==> config.mk <==
export PLATFORM = asap7
export DESIGN_NAME = bin2bcd_stream
export DESIGN_NICKNAME = d
export VERILOG_FILES = /design/src/rtl/bin2bcd_pkg.sv /design/src/rtl/bcd_digit_adj.sv /design/src/rtl/bin2bcd_stream.sv
export SDC_FILE = /design/constraint.sdc
export NUM_CORES = 1
export LEC_CHECK = 0
export ABC_AREA = 1
export BUFFER_PORTS_ARGS = -buffer_cell BUFx4_ASAP7_75t_R
export CORE_MARGIN = 3
export CORE_UTILIZATION = 35
export CORNER = WC
export DETAILED_ROUTE_END_ITERATION = 7
export GPL_TIMING_DRIVEN = 0
export PLACE_DENSITY_LB_ADDON = 0.1
export SKIP_LAST_GASP = 1
export SYNTH_ARGS = -nofsm -noshare
export SYNTH_HDL_FRONTEND = slang
export SYNTH_SLANG_ARGS = --single-unit
==> constraint.sdc <==
# times in ps, capacitances in fF
create_clock -name clk -period 630 [get_ports clk]
set_input_delay 0 -clock clk [delete_from_list [all_inputs] [get_ports clk]]
set_output_delay 0 -clock clk [all_outputs]
set_load 0.5 [all_outputs]
==> src/rtl/bin2bcd_pkg.sv <==
// Shared definitions for the streaming binary-to-BCD converter: FSM encoding
// and a constant helper sizing the decimal digit count for a binary width.
package bin2bcd_pkg;

    typedef enum logic [1:0] {
        IDLE = 2'd0,
        CONV = 2'd1,
        DONE = 2'd2
    } state_t;

    // Decimal digits needed to show 2^bin_w - 1; this also covers the signed
    // case, whose largest magnitude is 2^(bin_w-1).
    function automatic int bcd_digits_for(input int bin_w);
        longint unsigned max_val;
        int              n;
        max_val = (64'd1 << bin_w) - 64'd1;
        n       = 1;
        while (max_val >= 64'd10) begin
            max_val = max_val / 64'd10;
            n       = n + 1;
        end
        return n;
    endfunction

endpackage

==> src/rtl/bcd_digit_adj.sv <==
// Double-dabble correction for one BCD digit: values of 5 or more get +3 so
// that the following left shift carries correctly into the next digit.
module bcd_digit_adj (
    input  logic [3:0] digit_in,
    output logic [3:0] digit_out
);

    always_comb begin
        digit_out = digit_in;
        if (digit_in >= 4'd5) begin
            digit_out = digit_in + 4'd3;
        end
    end

endmodule

==> src/rtl/bin2bcd_stream.sv <==
// Valid/ready streaming binary-to-BCD converter; one double-dabble step per
// cycle, with optional two's-complement input and a sticky overflow flag.
module bin2bcd_stream
    import bin2bcd_pkg::*;
#(
    parameter int BIN_W     = 12,
    parameter int DIGITS    = 4,
    parameter int SIGNED_EN = 0
) (
    input  logic                  clk,
    input  logic                  reset_n,
    input  logic                  in_valid,
    output logic                  in_ready,
    input  logic [BIN_W-1:0]      in_data,
    output logic                  out_valid,
    input  logic                  out_ready,
    output logic [4*DIGITS-1:0]   out_bcd,
    output logic                  out_neg,
    output logic                  out_ovf
);

    localparam int CNT_W = $clog2(BIN_W + 1);
    localparam int BCD_W = 4 * DIGITS;
    // When the digit count can hold every input, overflow is structurally 0.
    localparam bit OVF_POSSIBLE = (DIGITS < bcd_digits_for(BIN_W));
    localparam logic [BIN_W-1:0] ONE_BIN = BIN_W'(1);

    generate
        if ((BIN_W < 4) || (BIN_W > 32)) begin : g_bad_bin_w
            $error("bin2bcd_stream: BIN_W=%0d outside 4..32", BIN_W);
        end
        if ((DIGITS < 1) || (DIGITS > 10)) begin : g_bad_digits
            $error("bin2bcd_stream: DIGITS=%0d outside 1..10", DIGITS);
        end
        if ((SIGNED_EN < 0) || (SIGNED_EN > 1)) begin : g_bad_signed
            $error("bin2bcd_stream: SIGNED_EN=%0d must be 0 or 1", SIGNED_EN);
        end
    endgenerate

    state_t                 state_reg, state_next;
    logic [BCD_W-1:0]       bcd_reg,   bcd_next;
    logic [BIN_W-1:0]       bin_reg,   bin_next;
    logic [CNT_W-1:0]       cnt_reg,   cnt_next;
    logic                   neg_reg,   neg_next;
    logic                   ovf_reg,   ovf_next;

    logic [BCD_W-1:0]       bcd_adj;
    logic [BCD_W+BIN_W:0]   shifted;
    logic                   accept;
    logic                   in_is_neg;
    logic [BIN_W-1:0]       in_mag;

    generate
        for (genvar gi = 0; gi < DIGITS; gi++) begin : g_digit
            bcd_digit_adj u_adj (
                .digit_in  (bcd_reg[4*gi +: 4]),
                .digit_out (bcd_adj[4*gi +: 4])
            );
        end
    endgenerate

    // Adjusted digits and the binary word form one register shifted as a unit;
    // the top bit is what falls out of the most significant digit.
    assign shifted = {bcd_adj, bin_reg, 1'b0};

    assign in_ready = (state_reg == IDLE) || ((state_reg == DONE) && out_ready);
    assign accept   = in_valid && in_ready;

    // Most negative input negates to itself, which read unsigned is 2^(BIN_W-1).
    assign in_is_neg = (SIGNED_EN != 0) && in_data[BIN_W-1];
    assign in_mag    = in_is_neg ? (~in_data + ONE_BIN) : in_data;

    always_comb begin
        state_next = state_reg;
        bcd_next   = bcd_reg;
        bin_next   = bin_reg;
        cnt_next   = cnt_reg;
        neg_next   = neg_reg;
        ovf_next   = ovf_reg;

        case (state_reg)
            IDLE: begin
                state_next = IDLE;
            end
            CONV: begin
                bcd_next = shifted[BCD_W+BIN_W-1 -: BCD_W];
                bin_next = shifted[BIN_W-1:0];
                ovf_next = ovf_reg | (OVF_POSSIBLE & shifted[BCD_W+BIN_W]);
                cnt_next = cnt_reg - CNT_W'(1);
                if (cnt_reg == CNT_W'(1)) begin
                    state_next = DONE;
                end
            end
            DONE: begin
                if (out_ready) begin
                    state_next = IDLE;
                end
            end
            default: begin
                state_next = IDLE;
            end
        endcase

        // Accept overrides both the IDLE hold and the DONE drain.
        if (accept) begin
            state_next = CONV;
            bcd_next   = '0;
            bin_next   = in_mag;
            cnt_next   = CNT_W'(BIN_W);
            neg_next   = in_is_neg;
            ovf_next   = 1'b0;
        end
    end

    always_ff @(posedge clk) begin
        if (!reset_n) begin
            state_reg <= IDLE;
            bcd_reg   <= '0;
            bin_reg   <= '0;
            cnt_reg   <= '0;
            neg_reg   <= 1'b0;
            ovf_reg   <= 1'b0;
        end else begin
            state_reg <= state_next;
            bcd_reg   <= bcd_next;
            bin_reg   <= bin_next;
            cnt_reg   <= cnt_next;
            neg_reg   <= neg_next;
            ovf_reg   <= ovf_next;
        end
    end

    assign out_valid = (state_reg == DONE);
    assign out_bcd   = bcd_reg;
    assign out_neg   = neg_reg;
    assign out_ovf   = ovf_reg;

endmodule

==> impl_results.md, run 1 <==
- Finished Layout Cells: between 300 and 400
- Synth-to-layout area growth: 28.7%
- Register bit count reported by yosys: 34
- Final period util: about three fifths
- Primary FF master, synth: DFFHQNx1
- Total routed wirelength: 586 µm
- Die Area: between 200 and 250 µm²
- Worst reg2reg setup slack: 248 ps
- Setup Skew: approximately 8 ps
- Rel. slew slack: 65.3%
- Top Ports: 36
- Hold Crit Class: in2reg
- Vias in the first global route: between 2000 and 2500
- First-pass GRT wire length: about 960 µm
- CP Buf/Inv Count: 2
- CP max stage delay: 124 ps
- Data required time at the worst endpoint: 695 ps
- Min-delay src: in_valid
- Static Leak: 0.456 µW
- Inst Count DP: between 300 and 400
- Final slew viol count: 0
- Crit path max-delay family: flip-flops
- Crit. End Element: flip-flop
- CP max-delay cell: DFFHQNx1
- Reg-to-reg endpoint: bin_reg[0]$_SDFFE_PN0P_
- Post-synthesis xor/xnor area fraction: 2.24%
- Antenna fix cells: 0
- Avg Cell Area, Syn: 0.118 µm²
- Largest net degree at the start of global routing: 11
- Final Hold Viols: 0
- Asr flop ratio synth: 0%
- Count of unique library cells instantiated by Yosys: 20
- Syn. warnings: 1
- Unrepaired setup endpoints after global routing: no
- DRT iter0 DRCs: 35
- Worst vdd ir: 840 µV
- DR DRC count: 0
- Cts bufs inserted: 5
- Nets@finish: 329
- FP Rows: 32
- Via density: between 5 and 6
- Effective utilization at floorplan: 36.8%
- Min Tclk post-route: between 300 and 400 ps
- Post-CTS sizing: 0
- HPWL Detailed: 451 µm
- Clk buf depth: 2
- Vias: a little under 2000
- Critical path class: reg2reg
- Die X: 15.0 µm
- Post-CTS Setup Repair Bufs: 0
- Largest register FFs: 16
- CTS root buf: BUFx2
- Tot Pwr: ~120 µW
- Sequential share of the synthesized area: 34.6%
- Hold Path Cell Cnt: 5
- PD cells: between 3000 and 4000 nW/µm²
- ANT nets after route: 0
- Tot GR Track Use: 3.26%
- Cell breakdown of the critical path: OAI21x1 > NOR2x1 > BUFx3 > NAND2x1 > AOI21x1 > BUFx2
- Outcome: completed
- Reg clk slew, reported paths: slightly above 50 ps
- Hold Path Sink: bin_reg[1]$_SDFFE_PN0P_
- Final Setup Violations: 0
- Simple-Gate Fraction of Synth Area: ~22%
- Final TNS setup: 0 ps
- R2R Path Start: state_reg[1]$_SDFFE_PP0P_
- GPL Wtd Cong: 0.511
- Compound-Gate Fraction of Synth Area: 30.2%
- TritonCTS clock tree: done
- Reg2reg path depth: 6
- PortBufs: 33
- Die height: 15.0 µm
- Fmax: 2.62 GHz
- Worst hold slack: 5.21 ps
- Crit path DAT: around 450 ps
- Global route total overflow: 0
- Worst skew pair latency: 78 ps
- Largest family of logic cells by synthesized area: compound AO/OA/AOI/OAI gates
- DR pass1 iterations: 2
- Share of layout cells above drive strength 1: about a third
- Pin slew with the least headroom to its limit: 111 ps
- Startpoint Class: flip-flop
- Adder-Cell Fraction of Synth Area: 0%
- Htree depth: 2
- Syn Std Cell Area: 28.6 µm²
- Cell count after synthesis: 242
- Clock Sink Count: 34
- Highest fanout seen on the critical path: 10
- Avg WL per Cell: 1.55 µm
- Core footprint: just under 80 µm²
- Maxcap violations: 0
-- synth_stat cells (3+ instances only) --
| cell type | number | share of area, % |
|---|---|---|
| NOR2x1 | 31 | 9.5 |
| AOI211x1 | 4 | 2.4 |
| INVx2 | 3 | 0.61 |
| AND2x2 | 10 | 3.1 |
| XOR2x2 | 4 | 2.2 |
| INVx1 | 43 | 6.6 |
| OAI21x1 | 16 | 6.5 |
| NAND2x1 | 26 | 7.9 |
| AOI21x1 | 40 | 16 |
| AO21x1 | 8 | 2.4 |
| OA21x2 | 7 | 2.5 |
| BUFx2 | 6 | 1.5 |
| DFFHQNx1 | 34 | 35 |
-- power breakdown --
group          internal, µW  switching [µW]  leakage (µW)  total (µW)
registers              54.3            3.05        0.0905        57.4
logic                  14.9            16.3         0.354        31.5
clock network          15.0            17.1        0.0118        32.1
total                  84.1            36.5         0.456         121
-- kinds of logic (layout without fill, tap and decap cells) --
logic type / after synthesis / after routing
xor+xnor: 4 / 4
compound gates: 75 / 75
other cells: 1 / 2
buf+inv: 56 / 127
simple gates: 72 / 72
flops: 34 / 34
-- through the flow --
stage	setup WS (ps)	util, %	instance area (µm²)
2_1_floorplan	300	-	28.7
3_3_place_gp	266	43.5	33.9
3_5_place_dp	265	43.5	33.9
4_1_cts	243	47.3	36.9
5_1_grt	228	47.3	36.9
6_report	248	47.3	36.9
-- placed cells by master, fill, tap and decap left out --
cell type	instances
BUFx4	33
AND2x2	10
BUFx6f	2
NOR2x1	31
OR3x1	2
NAND2x1	26
AOI211x1	4
NAND2x2	1
BUFx10	1
BUFx4f	1
AND3x1	1
OA21x2	7
BUFx2	42
BUFx3	2
XOR2x2	4
AOI21x1	40
INVx1	43
AO21x1	8
OAI21x1	16
DFFHQNx1	34
TIELOx1	2
NAND3x1	1
INVx2	3
-- cell type report --
type	count	area [µm²]
Buffer	10	0.904
Timing Repair Buffer	63	5.55
Fill cell	435	41.1
Multi-Input combinational cell	151	15.7
Tie cell	2	0.0875
Sequential cell	34	9.91
Inverter	46	2.06
Clock buffer	8	0.758
Tap cell	64	1.87
-- repair_timing --
action                     in CTS  in global routing
hold buffers                   30                  0
setup endpoints to repair       0                  0
hold endpoints to repair       15                  0
-- how the worst max path moves through the flow --
stage                              startpoint                       to  slack [ps]  cells past startpoint
floorplan           state_reg[1]$_SDFFE_PP0P_  bin_reg[2]$_SDFFE_PN0P_         300                      6
global placement    state_reg[1]$_SDFFE_PP0P_  bin_reg[7]$_SDFFE_PN0P_         266                      6
CTS                 state_reg[1]$_SDFFE_PP0P_  bin_reg[0]$_SDFFE_PN0P_         243                      6
global route        state_reg[1]$_SDFFE_PP0P_  bin_reg[0]$_SDFFE_PN0P_         228                      6
finish              state_reg[1]$_SDFFE_PP0P_  bin_reg[0]$_SDFFE_PN0P_         248                      6
detailed placement  state_reg[1]$_SDFFE_PP0P_  bin_reg[7]$_SDFFE_PN0P_         265                      6
-- metal layers --
metal | wire length [µm] | global-route usage (%)
M2 | 238 | 6.30
M3 | 274 | 6.44
M4 | 49 | 2.03
M5 | 22 | 1.09
M6 | 0 | 0
M7 | 0 | 0
-- tightest hold or removal path, delay by kind of cell --
kind	cells	cell delay, ps
buf+inv	2	56
compound gates	2	35
simple gates	1	20
No activity file was read; power rests on OpenSTA's default activity.
==> run 2: changes to the inputs <==
clock period = 350 ps   (was 630 ps; I/O delays follow)
==> impl_results.md, run 2 (synthesis results as in run 1) <==
- Tot Pwr: 218 µW
- Effective utilization at floorplan: 36.8%
- Crit path DAT: 397 ps
- M4 wire length: 49 µm
- Sw power: 65.7 µW
- Largest register FFs: 16
- Crit. End Element: flip-flop
- Avg WL per Cell: 1.53 µm
- Synth-to-layout area growth: 30.0%
- First-pass GRT wire length: about 960 µm
- PD cells: roughly 5900 nW/µm²
- Startpoint Class: flip-flop
- Unrepaired setup endpoints after global routing: yes
- Final period util: 97.4%
- Tot GR Track Use: under 10%
- DR DRC count: 0
- Data required time at the worst endpoint: 406 ps
- HPWL Detailed: 451 µm
- Most common library cell in the layout ignoring fill and taps: BUFx2
- Rel. slew slack: 67.8%
- TritonCTS clock tree: done
- Switch share: between 30% and 40%
- Final Hold Viols: 0
- DRT iter0 DRCs: 35
- PortBufs: 33
- Highest fanout seen on the critical path: 10
- Final Setup Violations: 0
- Comb pwr share: between 20% and 30%
- Worst skew pair latency: a little under 80 ps
- Min Tclk post-route: about 340 ps
- Vias in the first global route: between 2000 and 2500
- Flop pwr share: 47.3%
- Most used cell, CP: INVx2
- Clock share of power: 26.3%
- Critical path class: reg2reg
- Antenna fix cells: 0
- Via density: 5.27
- Cell Area, Placed: 33.9 µm²
- Vias: 2015
- Maxcap violations: 0
- ANT nets after route: 0
- CP max-delay cell: DFFHQNx1
- CTS root buf: BUFx2
- Core footprint: 77.9 µm²
- Nets@finish: around 330
- M3 WL: 275 µm
- Outcome: completed
- Top Ports: 36
- Final slew viol count: 0
- Total routed wirelength: 584 µm
- Worst vdd ir: 1510 µV
- Static Leak: 0.461 µW
- Share of layout cells above drive strength 1: 34.9%
- Fmax: 2.93 GHz
- Die X: between 15 and 20 µm
- Cell breakdown of the critical path: INVx2 > NAND2x2 > INVx2 > BUFx3 > NAND2x1 > OAI21x1 > INVx1
- Worst hold slack: 9.70 ps
- Htree depth: 2
- DR pass1 iterations: 2
- Cts bufs inserted: 5
- FP Rows: 32
- Setup WS pre-CTS: -15.0 ps
- Internal power: about 150 µW
- Length of routed wiring on M2: 236 µm
- Setup Skew: 7.75 ps
- Most frequent cells in the layout: 45 x BUFx2, 43 x INVx1, 40 x AOI21x1, 34 x DFFHQNx1, 33 x BUFx4
- Global route total overflow: 0
- Clock Sink Count: 34
- CP max stage delay: between 90 and 100 ps
- Die Area: around 230 µm²
- GPL Wtd Cong: 0.511
- Post-route cell area: ~37 µm²
- Pin slew with the least headroom to its limit: 103 ps
- Hold Crit Class: in2reg
- Clk buf depth: 2
- Final WS setup: roughly 9.0 ps
- Reg clk slew, reported paths: approximately 51 ps
- Die height: 15.0 µm
- Largest net degree at the start of global routing: 11
## run 2: cell types whose count changed in the layout (fill, tap and decap cells not counted)
| cell | delta |
|---|---|
| BUFx2 | +3 |
| NOR2x2 | +1 |
| NOR2x1 | -1 |
| BUFx3 | +1 |
## run 2: path summary, 6_finish.rpt
check | start | to | slack, ps | cells past startpoint
worst min register to register | cnt_reg[2]$_SDFFE_PN0P_ | cnt_reg[2]$_SDFFE_PN0P_ | 100 | 3
worst max-delay path | state_reg[0]$_SDFFE_PN0P_ | out_bcd[1]$_SDFFE_PP0P_ | 9 | 7
worst min-delay path | out_ready | state_reg[1]$_SDFFE_PP0P_ | 10 | 5
worst max register to register | state_reg[0]$_SDFFE_PN0P_ | out_bcd[1]$_SDFFE_PP0P_ | 9 | 7
## run 2: worst max-delay path: cells and delay by family (launching register included)
| family | cells | cell delay (ps) |
|---|---|---|
| AOI/OAI and AO/OA | 1 | 17 |
| buffers and inverters | 4 | 136 |
| and+or+nand+nor | 2 | 70 |
| DFF | 1 | 94 |
## run 2: power by group through the flow
stage                     Clock (µW)  Sequential, µW  Combinational (µW)
after floorplan                    0             107                40.5
after global placement             0             107                52.7
after detailed placement           0             107                52.9
after CTS                       58.8             103                58.3
after global routing            62.2             104                61.3
final                           57.5             103                57.6
## run 2: metrics by stage
step                      setup TNS, ps  instances  util (%)
after floorplan                       0        243         -
after global placement             -190        340      43.5
after detailed placement           -215        340      43.5
after CTS                             0        381      47.7
after global routing              -50.0        382      47.8
final                                 0        382      47.8
## run 2: area by class of cell
cell class | count | area [µm²]
Inverter | 46 | 2.06
Tie cell | 2 | 0.0875
Multi-Input combinational cell | 151 | 15.8
Tap cell | 64 | 1.87
Fill cell | 433 | 40.7
Clock buffer | 8 | 0.758
Buffer | 10 | 0.904
Timing Repair Buffer | 67 | 5.86
Sequential cell | 34 | 9.91
## run 2: what timing repair did
| action | 4_1_cts | 5_1_grt |
|---|---|---|
| setup buffers | 5 | 0 |
| resized for setup | 1 | 0 |
| cloned | 0 | 0 |
| endpoints found under the hold margin | 22 | 2 |
| pin swaps | 2 | 1 |
| setup endpoints to repair | 20 | 19 |
| hold buffers | 28 | 1 |
## run 2: per-layer routing
metal	vias up	GRT usage [%]	share of wire, %
M7	-	0	0
M6	0	0	0
M5	0	1.09	3.9
M4	24	2.03	8.4
M3	57	6.46	47
M2	1035	6.26	40
M1	899	-	-
